**config.mk**
```make
export PLATFORM = asap7
export DESIGN_NAME = accum_drain_flat
export DESIGN_NICKNAME = d
export VERILOG_FILES = /design/src/rtl/wordcount_pkg.sv /design/src/rtl/accum_drain_if.sv /design/src/rtl/accum_drain_fifo.sv /design/src/rtl/accum_drain.sv /design/src/flat_wrapper.sv
export SDC_FILE = /design/constraint.sdc
export NUM_CORES = 1
export LEC_CHECK = 0
export BUFFER_PORTS_ARGS = -buffer_cell BUFx2_ASAP7_75t_R
export CAP_MARGIN = 10
export CORE_ASPECT_RATIO = 0.6
export CORE_MARGIN = 1
export CORE_UTILIZATION = 46
export CORNER = TC
export CTS_CLUSTER_DIAMETER = 20
export CTS_CLUSTER_SIZE = 12
export DETAILED_ROUTE_END_ITERATION = 7
export PLACE_DENSITY = 0.69
export SYNTH_ARGS = -nofsm -noshare
export SYNTH_HDL_FRONTEND = slang
export SYNTH_SLANG_ARGS = --single-unit
export TNS_END_PERCENT = 10
```
**constraint.sdc**
```tcl
# times in ps, capacitances in fF
create_clock -name clk -period 280 [get_ports clk]
set_input_delay 28 -clock clk [delete_from_list [all_inputs] [get_ports clk]]
set_output_delay 28 -clock clk [all_outputs]
set_load 2 [all_outputs]
```
**src/rtl/wordcount_pkg.sv**
```systemverilog
// rtl/wordcount_pkg.sv - shared types and helpers for the wordcount read-out path
package wordcount_pkg;

    localparam int KEY_W = 32;
    localparam int CNT_W = 32;

    // One array word: key in the upper half, occurrence count in the lower half.
    typedef struct packed {
        logic [KEY_W-1:0] key;
        logic [CNT_W-1:0] count;
    } wc_entry_t;

    typedef enum logic [1:0] {
        IDLE,
        SWEEP,
        FLUSH,
        DONE
    } drain_state_t;

    // Increment that sticks at all-ones instead of wrapping.
    function automatic logic [31:0] sat_inc32(input logic [31:0] v);
        return (v == 32'hFFFF_FFFF) ? v : v + 32'd1;
    endfunction

endpackage

```
**src/rtl/accum_drain_if.sv**
```systemverilog
// rtl/accum_drain_if.sv - array read port and output stream of the drain stage
// master: drain side (drives mem_sel/mem_addr and the out_* beat, takes mem_q and out_ready)
// slave : array/sink side (drives mem_q and out_ready)
interface accum_drain_if;
    import wordcount_pkg::*;

    logic             mem_sel;
    logic [31:0]      mem_addr;
    wc_entry_t        mem_q;
    logic [KEY_W-1:0] out_key;
    logic [CNT_W-1:0] out_count;
    logic             out_last;
    logic             out_valid;
    logic             out_ready;

    modport master (
        output mem_sel, mem_addr, out_key, out_count, out_last, out_valid,
        input  mem_q, out_ready
    );

    modport slave (
        input  mem_sel, mem_addr, out_key, out_count, out_last, out_valid,
        output mem_q, out_ready
    );

endinterface

```
**src/rtl/accum_drain_fifo.sv**
```systemverilog
// rtl/accum_drain_fifo.sv - small synchronous FIFO of wc_entry_t, no bypass
// Ports: clk, reset_n (async active-low), push/push_data, pop, head (current
// front entry, meaningful only when count != 0), count (occupancy 0..DEPTH).
module accum_drain_fifo
    import wordcount_pkg::*;
#(
    parameter int DEPTH = 4
) (
    input  logic                       clk,
    input  logic                       reset_n,
    input  logic                       push,
    input  wc_entry_t                  push_data,
    input  logic                       pop,
    output wc_entry_t                  head,
    output logic [$clog2(DEPTH+1)-1:0] count
);

    localparam int PW = (DEPTH > 1) ? $clog2(DEPTH) : 1;

    wc_entry_t         mem [DEPTH];
    logic [PW-1:0]     wr_ptr;
    logic [PW-1:0]     rd_ptr;

    // Pointers wrap at DEPTH-1 so non-power-of-two depths work.
    function automatic logic [PW-1:0] ptr_next(input logic [PW-1:0] p);
        return (p == PW'(DEPTH - 1)) ? '0 : p + PW'(1);
    endfunction

    always_ff @(posedge clk or negedge reset_n) begin
        if (!reset_n) begin
            wr_ptr <= '0;
            rd_ptr <= '0;
            count  <= '0;
        end else begin
            if (push) wr_ptr <= ptr_next(wr_ptr);
            if (pop)  rd_ptr <= ptr_next(rd_ptr);
            case ({push, pop})
                2'b10:   count <= count + 1'b1;
                2'b01:   count <= count - 1'b1;
                default: count <= count;
            endcase
        end
    end

    always_ff @(posedge clk) begin
        if (push) mem[wr_ptr] <= push_data;
    end

    assign head = mem[rd_ptr];

endmodule

```
**src/rtl/accum_drain.sv**
```systemverilog
// rtl/accum_drain.sv - sweeps accum_array after accumulation and streams non-empty entries
// Ports: clk, reset_n (async active-low), start (pulse, honoured only when idle),
// busy/done status, n_emitted (saturating beat count of the current/last sweep),
// bus (master): mem_sel/mem_addr/mem_q array read port, out_* valid/ready stream.
module accum_drain
    import wordcount_pkg::*;
#(
    parameter int DEPTH      = 1024,
    parameter int RD_LATENCY = 1,
    parameter int FIFO_DEPTH = 4,
    parameter bit SKIP_ZERO  = 1'b1
) (
    input  logic         clk,
    input  logic         reset_n,
    input  logic         start,
    output logic         busy,
    output logic         done,
    output logic [31:0]  n_emitted,
    accum_drain_if.master bus
);

    localparam int AW  = (DEPTH > 1) ? $clog2(DEPTH) : 1;
    localparam int FCW = $clog2(FIFO_DEPTH + 1);
    localparam int SW  = $clog2(FIFO_DEPTH + RD_LATENCY + 1) + 1;

    generate
        if (RD_LATENCY < 1 || FIFO_DEPTH < RD_LATENCY + 1) begin : g_bad_cfg
            $error("accum_drain: need RD_LATENCY >= 1 and FIFO_DEPTH >= RD_LATENCY+1");
        end
    endgenerate

    drain_state_t          state;
    drain_state_t          state_nxt;
    logic [AW-1:0]         addr_q;
    logic [RD_LATENCY-1:0] pipe_v;
    logic [SW-1:0]         inflight;
    logic [FCW-1:0]        fifo_count;
    wc_entry_t             head;
    logic                  issue;
    logic                  last_addr;
    logic                  push;
    logic                  pop;
    logic                  flush_ok;
    logic                  present;
    logic                  start_ok;

    assign start_ok  = (state == IDLE) && start;
    assign last_addr = (addr_q == AW'(DEPTH - 1));

    always_comb begin
        inflight = '0;
        for (int i = 0; i < RD_LATENCY; i++) begin
            inflight = inflight + SW'(pipe_v[i]);
        end
    end

    // Credit check: every outstanding read already owns a FIFO slot.
    assign issue = (state == SWEEP) && ((SW'(fifo_count) + inflight) < SW'(FIFO_DEPTH));

    // A read returning now releases its credit whether or not it is kept.
    assign push = pipe_v[RD_LATENCY-1] && ((bus.mem_q.count != '0) || !SKIP_ZERO);

    // ---------------- FSM: state register ----------------
    always_ff @(posedge clk or negedge reset_n) begin
        if (!reset_n) state <= IDLE;
        else          state <= state_nxt;
    end

    // ---------------- FSM: next state ----------------
    always_comb begin
        state_nxt = state;
        case (state)
            IDLE:    if (start)                                 state_nxt = SWEEP;
            SWEEP:   if (issue && last_addr)                    state_nxt = FLUSH;
            FLUSH:   if (inflight == '0 && fifo_count == '0)    state_nxt = DONE;
            DONE:                                               state_nxt = IDLE;
            default:                                            state_nxt = IDLE;
        endcase
    end

    // ---------------- FSM: outputs ----------------
    always_comb begin
        busy        = (state != IDLE);
        done        = (state == DONE);
        bus.mem_sel = (state != IDLE);
    end

    // Address counter stops at DEPTH-1; the FSM leaves SWEEP on that issue.
    always_ff @(posedge clk or negedge reset_n) begin
        if (!reset_n) begin
            addr_q <= '0;
        end else if (start_ok) begin
            addr_q <= '0;
        end else if (issue && !last_addr) begin
            addr_q <= addr_q + AW'(1);
        end
    end

    assign bus.mem_addr = 32'(addr_q);

    always_ff @(posedge clk or negedge reset_n) begin
        if (!reset_n) begin
            pipe_v <= '0;
        end else begin
            for (int i = RD_LATENCY - 1; i > 0; i--) begin
                pipe_v[i] <= pipe_v[i-1];
            end
            pipe_v[0] <= issue;
        end
    end

    accum_drain_fifo #(
        .DEPTH (FIFO_DEPTH)
    ) u_fifo (
        .clk       (clk),
        .reset_n   (reset_n),
        .push      (push),
        .push_data (bus.mem_q),
        .pop       (pop),
        .head      (head),
        .count     (fifo_count)
    );

    // Hold one entry back until we know whether it is the final one. Once
    // presented, the FIFO can only grow (or, in the flush case, stay put), so
    // valid/last/data remain stable until the transfer.
    always_comb begin
        flush_ok      = (state == FLUSH) && (inflight == '0);
        present       = (fifo_count >= FCW'(2)) || (flush_ok && (fifo_count != '0));
        bus.out_valid = present;
        bus.out_last  = flush_ok && (fifo_count == FCW'(1));
        bus.out_key   = present ? head.key   : '0;
        bus.out_count = present ? head.count : '0;
    end

    assign pop = present && bus.out_ready;

    always_ff @(posedge clk or negedge reset_n) begin
        if (!reset_n) begin
            n_emitted <= '0;
        end else if (start_ok) begin
            n_emitted <= '0;
        end else if (pop) begin
            n_emitted <= sat_inc32(n_emitted);
        end
    end

endmodule

```
**src/flat_wrapper.sv**
```systemverilog
// flat-port wrapper written by rule: the top's interface ports become plain ports
module accum_drain_flat import wordcount_pkg::*;
#(
    parameter int DEPTH      = 1024,
    parameter int RD_LATENCY = 1,
    parameter int FIFO_DEPTH = 4,
    parameter bit SKIP_ZERO  = 1'b1
)
  (clk, reset_n, start, busy, done, n_emitted, bus_mem_sel, bus_mem_addr, bus_out_key, bus_out_count, bus_out_last, bus_out_valid, bus_mem_q, bus_out_ready);
  accum_drain_if bus_i ();
  input  logic clk;
  input  logic reset_n;
  input  logic start;
  output logic busy;
  output logic done;
  output logic [31:0] n_emitted;
  output wire logic [$bits(bus_i.mem_sel)-1:0] bus_mem_sel;
  output wire logic [$bits(bus_i.mem_addr)-1:0] bus_mem_addr;
  output wire logic [$bits(bus_i.out_key)-1:0] bus_out_key;
  output wire logic [$bits(bus_i.out_count)-1:0] bus_out_count;
  output wire logic [$bits(bus_i.out_last)-1:0] bus_out_last;
  output wire logic [$bits(bus_i.out_valid)-1:0] bus_out_valid;
  input wire logic [$bits(bus_i.mem_q)-1:0] bus_mem_q;
  input wire logic [$bits(bus_i.out_ready)-1:0] bus_out_ready;
  assign bus_mem_sel = bus_i.mem_sel;
  assign bus_mem_addr = bus_i.mem_addr;
  assign bus_out_key = bus_i.out_key;
  assign bus_out_count = bus_i.out_count;
  assign bus_out_last = bus_i.out_last;
  assign bus_out_valid = bus_i.out_valid;
  assign bus_i.mem_q = bus_mem_q;
  assign bus_i.out_ready = bus_out_ready;
  accum_drain #(.DEPTH(DEPTH), .RD_LATENCY(RD_LATENCY), .FIFO_DEPTH(FIFO_DEPTH), .SKIP_ZERO(SKIP_ZERO)) u_core (.clk(clk), .reset_n(reset_n), .start(start), .busy(busy), .done(done), .n_emitted(n_emitted), .bus(bus_i));
endmodule
```
==> metrics.md, run 1 <==
| Metric | Value |
|---|---|
| Run status | `finished with violations` |
| Failing checks | `setup timing` |
| Root Buffer | `BUFx8` |
| Share of cells above drive strength 1 | `45.4%` |
| Clock Skew | `9.79 ps` |
| DRC | `0` |
| Area grow syn2layout | `20.5%` |
| Tmin final | `365 ps` |
| Synth cell types | `35` |
| Largest family of logic cells by synthesized area | `compound AO/OA/AOI/OAI gates` |
| Worst R2R Path Depth | `6` |
| CP required | `252 ps` |
| Vias per cell | `7.92` |
| First DRT Iteration DRCs | `625` |
| Final setup margin | `-84.6 ps` |
| PwrDens | `30700 nW/um2` |
| Max H-tree Level | `1` |
| Adder-cell share of the synthesized area | `0%` |
| XOR/XNOR share of the synthesized area | `0.690%` |
| Simple-Gate Fraction of Synth Area | `22.8%` |
| Unrepaired setup endpoints after global routing | `true` |
| Die width | `31.0 um` |
| Avg Inst Size Synth | `0.124 um2` |
| Vias | `19.1k` |
| Core area | `around 500 um2` |
| Antenna-violating nets left | `0` |
| Sequential area share after synthesis | `slightly above 40%` |
| Grt total ovfl | `0` |
| Critical path fanouts, max | `20` |
| Leakage power | `~250 nW` |
| Startpoint types | `register` |
| Total track usage | `11.5%` |
| Yosys top cell area share | `32.1%` |
| Largest net degree at the start of global routing | `a little over 90` |
| Layout Nets | `2312` |
| Starting Density | `46.5%` |
| IO Port Bufs | `~180` |
| Die Span Y | `between 15 and 20 um` |
| Slew Viols, Final | `0` |
| Gpl congestion | `0.560` |
| Final setup viols | `160` |
| Num CTS Buffers | `29` |
| I/O pin total | `201` |
| CTS sink cnt | `308` |
| Post-DR wirelength/cell | `2.46 um` |
| Max clock buf depth | `3` |
| Flops & latches, synth | `308` |
| Die area | `602 um2` |
| # rows | `64` |
| Reg clk slew, reported paths | `14 ps` |
| Max frequency | `2.74 GHz` |
| VDD IR-drop max | `0.0123 V` |
| Worst-Margin Slew | `about 210 ps` |
| Arr. time, crit path | `337 ps` |
| Worst rel slew slack | `35.3%` |
| Total Power | `8.59 mW` |
| Post-Syn Instances | `1879` |
| Tightest Hold Check Type | `input port to async pin` |
| CP max-delay cell | `DFFASRHQNx1` |
| Drt total wl | `5.93 mm` |
| First-pass GRT wire length | `9.09 mm` |
| DP Wirelength | `between 3 and 4 mm` |
| N_diodes | `0` |
| CTS tree | `built` |
| Compound-cell area share of the yosys netlist | `23.5%` |
| Synth warn | `1` |
| Critical path class | `register to output pin` |
| Final hold vios | `0` |
| Fin util | `56.0%` |
| Number of iterations in the first detailed-routing pass | `4` |
| Final worst-path cycle share | `130%` |
| Max-Cap Viols | `0` |
| Worst-path cell chain | `BUFx6f -> BUFx16f -> NAND2x1 -> OA211x2 -> OA21x2 -> BUFx2` |
| Largest cells by area after synthesis | `DFFHQNx1 32%, OA21x2 14%, OR4x1 12%, DFFASRHQNx1 8.5%, OA211x2 6.9%` |
| Clock Latency Late Sink | `99 ps` |
| Mapped Area | `roughly 230 um2` |
| Vias in the first global route | `roughly 17k` |
| Post-synth top area cell | `DFFHQNx1` |
| Endpoint class of the critical path | `output pin` |
| Max stage delay on crit path | `a little under 70 ps` |
power by group:
group | internal, mW | switching (mW) | leakage (nW)
Combinational | 2.51 | 2.20 | 168
Sequential | 2.38 | 0.307 | 66.4
Clock | 0.692 | 0.505 | 14.6
layout make-up:
cell class	count	area, um2
tie cells	74	3.24
fillers	2541	220
repair buffers	464	43.9
multi-input cells	1055	111
well taps	161	4.69
flip-flops and latches	308	94.4
inverters	312	13.7
clock inverters	2	0.219
clock buffers	34	9.23
worst paths after layout:
| path | from | to | slack [ps] |
|---|---|---|---|
| setup / recovery | u_core.u_fifo.rd_ptr[1] | bus_out_count[19] | -85 |
| hold / removal | reset_n | u_core.n_emitted[24] | 2 |
| setup reg to reg | u_core.n_emitted[0] | u_core.n_emitted[29] | -36 |
| hold reg to reg | u_core.addr_q[9] | u_core.addr_q[9] | 64 |
| max in group asynchronous | reset_n | u_core.addr_q[4] | 199 |
| min in group clk | bus_out_ready | u_core.u_fifo.rd_ptr[1] | 5 |
routing by layer:
layer | vias to the layer above | wire length (um) | track usage (%) | part of all wire (%)
M1 | 7116 | - | - | -
M2 | 10300 | 2410 | 29.7 | 41
M3 | 1426 | 2690 | 21.8 | 45
M4 | 211 | 641 | 2.23 | 11
M5 | 0 | 186 | 2.15 | 3.1
M6 | 0 | 0 | 0 | 0
M7 | - | 0 | 0 | 0
critical path, delay by kind of cell, from the launching register on:
family                 cells  cell delay [ps]
DFF                        1               70
and+or+nand+nor            1               22
AOI/OAI and AO/OA          2               49
buffers and inverters      3               80
cell families (layout without fill, tap and decap cells):
logic type | after synthesis | after routing
simple gates | 539 | 539
other cells | 2 | 74
compound gates | 506 | 506
xor+xnor | 10 | 10
flops | 308 | 308
buf+inv | 514 | 812
sequential cells by signal, indices dropped and copies added (netlist names):
signal	cells
u_core.addr_q	10
u_core.u_fifo.count	3
u_core.u_fifo.wr_ptr	2
u_core.pipe_v	1
u_core.n_emitted	32
u_core.u_fifo.rd_ptr	2
u_core.u_fifo.mem	256
u_core.state	2
synthesized netlist by cell type, drive strengths merged:
cell / n
AOI211: 7
INV: 312
OR5: 11
NAND2: 139
BUF: 202
AOI21: 6
NOR3: 11
NOR2: 22
OA211: 138
OA31: 1
DFFHQN: 256
OA21: 328
AOI221: 2
AND3: 21
DFFASRHQN: 52
AND5: 5
OR2: 13
AO221: 1
AO31: 1
XNOR2: 10
OR3: 16
OAI21: 8
TIEHI: 1
AO21: 13
NAND3: 2
AND2: 8
AO22: 1
OR4: 282
AND4: 9
TIELO: 1
timing repair:
item | CTS | global route
endpoints found under the setup margin | 167 | 338
gates resized for setup | 84 | 45
gates cloned | 3 | 2
pin swaps | 36 | 14
hold buffers | 102 | 1
setup buffers | 12 | 2
hold endpoints to repair | 319 | 1
per-stage QoR:
step / cell area [um2] / setup WS [ps] / setup TNS (ps) / cells / hold WS, ps
floorplan: 236 / -32.5 / -1890 / 1951 / 6.84
global placement: 256 / -42.9 / -4720 / 2253 / 27.9
detailed placement: 256 / -43.1 / -5233 / 2253 / 27.6
CTS: 278 / -84.9 / -5670 / 2406 / 0.0486
global route: 280 / -95.4 / -6895 / 2410 / 1.04
finish: 280 / -84.6 / -6154 / 2410 / 2.45
cells in the final DEF, fill, tap and decap left out, drive strengths merged:
cell	synthesis	routed
BUF	202	498
OA21	328	328
INV	312	314
OR4	282	282
DFFHQN	256	256
NAND2	139	139
OA211	138	138
DFFASRHQN	52	52
TIEHI	1	52
NOR2	22	22
TIELO	1	22
AND3	21	21
OR3	16	16
OR2	13	13
AO21	13	13
OR5	11	11
NOR3	11	11
XNOR2	10	10
AND4	9	9
AND2	8	8
OAI21	8	8
AOI211	7	7
AOI21	6	6
AND5	5	5
AOI221	2	2
NAND3	2	2
AO31	1	1
AO221	1	1
AO22	1	1
OA31	1	1
No activity file was read; power rests on OpenSTA's default activity.
==> run 2: changes to the inputs <==
Settings changed: CORE_UTILIZATION 46 to 50, PLACE_DENSITY 0.69 to 0.74, TNS_END_PERCENT 10 to not set.
==> run 2 against run 1 <==
The run still ends with setup timing unresolved. Sequential cell count stayed put. Final cell count is 2.2% higher. Sequential share of layout area is 0.97 points lower. Utilization is 7.1 points higher. Register-to-register slack worse by 4 ps. Clock power hardly changed. Global-route usage is 1.1 points higher. Hold slack better by 4.8 ps. Worst setup slack worse by 0.57 ps. Critical endpoint is now bus_out_key[6]. Largest power group unchanged.
==> metrics.md, run 2 (same netlist as run 1, synthesis figures left out) <==
| Metric | Value |
|---|---|
| WL M4 | `933 um (+46%)` |
| Final worst-path cycle share | `130% (+0.20 points)` |
| # rows | `61 (-4.7%)` |
| CP required | `252 ps (about the same)` |
| Die area | `558 um2 (-7.3%)` |
| Reg2reg end | `u_core.n_emitted[22]` |
| Vias | `19.7k (+3.2%)` |
| Critical path fanouts, max | `19 (-5.0%)` |
| Endpoint class of the critical path | `output pin` |
| VDD IR-drop max | `0.0134 V (+9.5%)` |
| Max-Cap Viols | `0 (unchanged)` |
| Max clock buf depth | `3 (unchanged)` |
| Register Area | `94.4 um2 (unchanged)` |
| Tmin final | `365 ps (+0.566 ps)` |
| Commonest non-fill, non-tap cells in the layout | `328 x OA21x2, 310 x INVx1, 278 x OR4x1` |
| Failing checks | `setup timing` |
| Fillers | `2268 (-11%)` |
| Tightest Hold Check Type | `input port to async pin` |
| Critical path class | `register to output pin` |
| Antenna-violating nets left | `0 (unchanged)` |
| Slew Viols, Final | `0 (unchanged)` |
| Leakage power | `265 nW (+6.3%)` |
| IO Port Bufs | `178 (unchanged)` |
| Final hold slack | `7.22 ps (+4.76 ps)` |
| Layout Nets | `2371 (+2.6%)` |
| CP max-delay cell | `DFFASRHQNx1` |
| Worst-Margin Slew | `167 ps (-40.4 ps)` |
| Number of iterations in the first detailed-routing pass | `4 (unchanged)` |
| Run status | `finished with violations` |
| Finished Layout Cells | `2464 (+2.2%)` |
| Clock Skew | `12.4 ps (+2.57 ps)` |
| Max frequency | `2.74 GHz (-0.15%)` |
| Regs by FF count | `u_core.u_fifo.mem: 256 flops, u_core.n_emitted: 32 flops, u_core.addr_q: 10 flops` |
| Share of cells above drive strength 1 | `46.8% (+1.4 points)` |
| Die Span Y | `18.7 um (-3.7%)` |
| Flop pwr share | `29.9% (-1.4 points)` |
| Final setup margin | `-85.1 ps (-0.566 ps)` |
| Logic pwr share | `56.6% (+1.8 points)` |
| Post-DR wirelength/cell | `2.57 um (+4.3%)` |
| NetSw | `3.11 mW (+3.5%)` |
| Die width | `29.8 um (-3.8%)` |
| Num CTS Buffers | `29 (unchanged)` |
| Vias in the first global route | `17.3k (+1.1%)` |
| Buffers and inverters on the worst path | `3 (unchanged)` |
| Grt total ovfl | `0 (unchanged)` |
| N_diodes | `0 (unchanged)` |
| Int Pwr | `5.85 mW (+4.9%)` |
| CTS tree | `built` |
| Clock Latency Late Sink | `100 ps (about the same)` |
| Reg clk slew, reported paths | `13 ps (about the same)` |
| Starting Density | `50.8% (+4.4 points)` |
| Final hold vios | `0 (unchanged)` |
| First DRT Iteration DRCs | `413 (-34%)` |
| Arr. time, crit path | `337 ps (about the same)` |
| Setup TNS | `-7340 ps (-1186 ps)` |
| M3 routed wirelength | `2.84 mm (+5.6%)` |
| Max H-tree Level | `1 (unchanged)` |
| Worst R2R Path Depth | `6 (unchanged)` |
| Max stage delay on crit path | `63 ps (-7 ps)` |
| R2R setup slack | `-40 ps (-4 ps)` |
| DP Cell Count | `2239 (-0.62%)` |
| Drt total wl | `6.32 mm (+6.6%)` |
| Worst rel slew slack | `47.9% (+13 points)` |
| PwrDens | `31100 nW/um2 (+1.4%)` |
| Unrepaired setup endpoints after global routing | `true` |
| M2 wire length | `2.34 mm (-3.2%)` |
| Root Buffer | `BUFx8` |
| Most flops, register | `u_core.u_fifo.mem` |
| Fin util | `63.1% (+7.1 points)` |
| DP Wirelength | `3.70 mm (+2.7%)` |
| Largest net degree at the start of global routing | `114 (+23%)` |
| Area of the multi-input gates | `110 um2 (-0.29%)` |
| Clock power frac | `13.5% (-0.4 points)` |
| Startpoint types | `register` |
| CTS sink cnt | `308 (unchanged)` |
| First-pass GRT wire length | `9.18 mm (+0.96%)` |
| Total track usage | `12.6% (+1.1 points)` |
| Most common cell after layout, fill and taps aside | `OA21x2` |
| Family with the most delay on the worst path | `buffers and inverters` |
| Area grow syn2layout | `24.1%` |
| Worst r2r src | `u_core.n_emitted[3]` |
| Gpl congestion | `0.571 (+1.9%)` |
| Worst-path cell chain | `BUFx10 -> BUFx6f -> NAND2x1 -> OA211x2 -> OA21x2 -> BUFx2` |
| Switching Fraction | `34.7% (-0.30 points)` |
| Core area | `457 um2 (-8.6%)` |
| Max reg flops | `256 (unchanged)` |
| I/O pin total | `201 (unchanged)` |
| DRC | `0 (unchanged)` |
| Final setup viols | `269 (+68%)` |
| Vias per cell | `7.99 (+0.89%)` |
==> run 2: cell count changes in the layout (fill, tap and decap cells not counted), moves of 3 or more <==
cell / change
NAND2x2: -7
BUFx2: +18
NAND2x1: +7
BUFx3: -8
BUFx12f: +8
BUFx10: +3
BUFx6f: +40
BUFx4f: +4
==> run 2: how the worst max path moves through the flow <==
stage                       startpoint                    to  depth (start not counted)
2_1_floorplan      u_core.n_emitted[2]  u_core.n_emitted[27]                          6
5_1_grt        u_core.u_fifo.rd_ptr[0]        bus_out_key[4]                          5
3_3_place_gp       u_core.n_emitted[3]  u_core.n_emitted[17]                          7
4_1_cts        u_core.u_fifo.rd_ptr[1]      bus_out_count[3]                          6
3_5_place_dp       u_core.n_emitted[3]  u_core.n_emitted[17]                          7
6_report       u_core.u_fifo.rd_ptr[1]        bus_out_key[6]                          6
==> run 2: power by group through the flow <==
stage | Combinational (mW) | Sequential (mW) | Clock (mW)
floorplan | 3.50 | 2.69 | 0
global placement | 4.29 | 2.71 | 0
detailed placement | 4.33 | 2.71 | 0
CTS | 4.62 | 2.68 | 1.21
global route | 5.26 | 2.71 | 1.26
finish | 5.07 | 2.68 | 1.21
==> run 2: worst min-delay path, delay by kind of cell <==
kind	cells	cell delay, ps
buffers and inverters	6	107
==> run 2: per-layer routing <==
| metal | up-vias | track usage [%] |
|---|---|---|
| M1 | 7236 | - |
| M4 | 232 | 3.09 |
| M2 | 10500 | 32.0 |
| M7 | - | 0 |
| M6 | 0 | 0 |
| M3 | 1718 | 24.0 |
| M5 | 2 | 2.51 |
==> run 2: final cells by class <==
type | instances | share of cell area [%]
Tap cell | 153 | 1.55
Inverter | 312 | 4.75
Tie cell | 74 | 1.12
Clock inverter | 2 | 0.0758
Multi-Input combinational cell | 1055 | 38.3
Timing Repair Buffer | 523 | 18.2
Sequential cell | 308 | 32.7
Clock buffer | 37 | 3.28
==> run 2: stage by stage <==
step	instance area, um2	setup WS [ps]	power (mW)
finish	288	-85.1	8.97
global route	288	-94.6	9.23
CTS	279	-85.0	8.51
detailed placement	255	-34.9	7.04
global placement	255	-29.6	7.00
floorplan	236	-32.5	6.19
==> run 2: timing repair <==
action | CTS | global route
setup buffers | 15 | 24
endpoints found under the setup margin | 279 | 363
endpoints found under the hold margin | 309 | 1
resized for setup | 103 | 95
cloned | 3 | 25
pin swaps | 31 | 19
hold buffers | 118 | 1
==> run 3: changes to the inputs <==
Settings changed: SETUP_SLACK_MARGIN set to 50.0.
==> run 3 against run 2 <==
The flow still finishes with violations (setup timing). First-iteration DRC count increased by 16%. Utilization up 4.9 points. Total power up 9.4%. Fmax increased by 1.6%. Register-to-register slack lost 2 ps. Via count increased by 5.3%. Hold slack got worse by 2.6 ps. Final area up 7.7%. Global-route usage is 0.76 points higher. Clock skew is 1.4 ps lower. Final cell count grew 3.2%.
==> metrics.md, run 3 (same netlist as run 1, synthesis figures left out) <==
| Metric | Value |
|---|---|
| R2R setup slack | `-42 ps (-2 ps)` |
| Total Power | `9.82 mW (+9.4%)` |
| Leakage power | `308 nW (+17%)` |
| CTS tree | `built` |
| CP required | `252 ps (about the same)` |
| Startpoint types | `register` |
| Regs by FF count | `u_core.u_fifo.mem: 256 flops, u_core.n_emitted: 32 flops, u_core.addr_q: 10 flops` |
| Clock Skew | `11.0 ps (-1.36 ps)` |
| Setup TNS | `-6062 ps (+1278 ps)` |
| Most flops, register | `u_core.u_fifo.mem` |
| Crit path to | `bus_out_count[28]` |
| Num CTS Buffers | `29 (unchanged)` |
| Area grow syn2layout | `33.7%` |
| PwrDens | `31600 nW/um2 (+1.6%)` |
| Most common cell after layout, fill and taps aside | `OA21x2` |
| Vias | `20.7k (+5.3%)` |
| N_diodes | `0 (unchanged)` |
| Starting Density | `50.8% (unchanged)` |
| Final hold vios | `0 (unchanged)` |
| First-pass GRT wire length | `9.68 mm (+5.4%)` |
| Int Pwr | `6.46 mW (+10%)` |
| Reg clk slew, reported paths | `14 ps (about the same)` |
| Share of cells above drive strength 1 | `50.3% (+3.5 points)` |
| Final setup margin | `-79.6 ps (+5.58 ps)` |
| Flop pwr share | `27.5% (-2.4 points)` |
| Worst rel slew slack | `56.6% (+8.7 points)` |
| Number of iterations in the first detailed-routing pass | `4 (unchanged)` |
| Critical path class | `register to output pin` |
| Tightest Hold Check Type | `input port to register` |
| Vias in the first global route | `17.9k (+3.7%)` |
| Clock power frac | `12.3% (-1.2 points)` |
| Worst R2R Path Depth | `6 (unchanged)` |
| Drt total wl | `6.87 mm (+8.6%)` |
| Antenna-violating nets left | `0 (unchanged)` |
| Total track usage | `13.3% (+0.76 points)` |
| Worst r2r src | `u_core.n_emitted[3]` |
| Vias per cell | `8.15 (+2.0%)` |
| Post-DR wirelength/cell | `2.70 um (+5.3%)` |
| VDD IR-drop max | `0.0135 V (+0.27%)` |
| Die Span Y | `18.7 um (unchanged)` |
| Slew Viols, Final | `0 (unchanged)` |
| Reg2reg end | `u_core.n_emitted[8]` |
| Max reg flops | `256 (unchanged)` |
| Max clock buf depth | `3 (unchanged)` |
| Max-Cap Viols | `0 (unchanged)` |
| Arr. time, crit path | `332 ps (-6 ps)` |
| Grt total ovfl | `0 (unchanged)` |
| First DRT Iteration DRCs | `481 (+16%)` |
| Max frequency | `2.78 GHz (+1.6%)` |
| Crit path from | `u_core.u_fifo.rd_ptr[1]` |
| Switching Fraction | `34.2% (-0.53 points)` |
| Commonest non-fill, non-tap cells in the layout | `328 x OA21x2, 292 x INVx1, 278 x OR4x1` |
| IO Port Bufs | `178 (unchanged)` |
| DRC | `0 (unchanged)` |
| Logic pwr share | `60.2% (+3.6 points)` |
| Layout Nets | `2450 (+3.3%)` |
| Final setup viols | `161 (-40%)` |
| DP Wirelength | `3.71 mm (+0.28%)` |
| Max H-tree Level | `1 (unchanged)` |
| Tmin final | `360 ps (-5.58 ps)` |
| Run status | `finished with violations` |
| Unrepaired setup endpoints after global routing | `true` |
| Final worst-path cycle share | `128% (-2.0 points)` |
| CTS sink cnt | `308 (unchanged)` |
| Core area | `457 um2 (unchanged)` |
| Critical path fanouts, max | `19 (unchanged)` |
| Gpl congestion | `0.577 (+1.1%)` |
| Worst-Margin Slew | `139 ps (-27.9 ps)` |
| NetSw | `3.36 mW (+7.8%)` |
| Root Buffer | `BUFx8` |
| Die width | `29.8 um (unchanged)` |
| Die area | `558 um2 (unchanged)` |
| Clock Latency Late Sink | `100 ps (about the same)` |
| Largest net degree at the start of global routing | `85 (-25%)` |
| # rows | `61 (unchanged)` |
| Failing checks | `setup timing` |
| I/O pin total | `201 (unchanged)` |
| Endpoint class of the critical path | `output pin` |
[run 3: layer usage]
metal | GRT usage [%] | routed length [um] | up-vias
M2 | 33.7 | 2430 | 11100
M5 | 2.12 | 191 | 2
M4 | 3.87 | 1150 | 246
M7 | 0 | 0 | -
M1 | - | - | 7396
M6 | 0 | 0 | 0
M3 | 25.6 | 3100 | 1992
[run 3: worst min path at each step]
| stage | start | endpoint | slack [ps] | cells after the start |
|---|---|---|---|---|
| after floorplan | reset_n | u_core.addr_q[0] | 7 | 0 |
| after global placement | reset_n | u_core.n_emitted[2] | 55 | 1 |
| after detailed placement | reset_n | u_core.n_emitted[2] | 55 | 1 |
| after CTS | bus_mem_q[3] | u_core.u_fifo.mem[0][3] | 0.2 | 4 |
| after global routing | bus_mem_q[2] | u_core.u_fifo.mem[0][2] | 1 | 4 |
| final | bus_mem_q[8] | u_core.u_fifo.mem[3][8] | 5 | 4 |
[run 3: worst max-delay path, cell delays in order (launching register included)]
cell and delay (ps):
DFFASRHQNx1 58, BUFx6f 26, BUFx12f 22, BUFx12f 24
NAND2x1 11, OA211x2 36, OA21x2 26, BUFx3 20
[run 3: power groups by stage]
stage               Sequential [mW]  Combinational [mW]  Clock (mW)
floorplan                      2.69                3.53           0
global placement               2.71                4.30           0
detailed placement             2.72                4.33           0
CTS                            2.68                5.22        1.20
global route                   2.72                6.09        1.25
finish                         2.70                5.91        1.21
[run 3: cell type report]
cell class	instances	area, um2
sequential	308	94.4
multi-input combinational	1058	113
tap	153	4.46
timing repair buffer	599	71.7
tie	74	3.24
clock buffer	36	9.37
inverter	312	14.1
clock inverter	2	0.219
fill	2027	146
[run 3: stage by stage]
stage	cell area [um2]	utilization, %	hold slack, ps	setup slack [ps]	std cells
final	311	68.0	4.59	-79.6	2542
after global routing	311	68.0	1.13	-90.7	2542
after global placement	256	56.0	55.3	-32.5	2238
after CTS	293	64.0	0.178	-74.3	2466
after detailed placement	256	56.0	54.8	-36.7	2238
after floorplan	240	-	6.84	-32.5	1951
[run 3: repair_timing]
item	CTS	global route
setup buffers	45	48
pin swaps	46	52
hold endpoints to repair	301	0
cloned	33	28
hold buffers	112	0
setup endpoints to repair	418	418
resized for setup	257	236
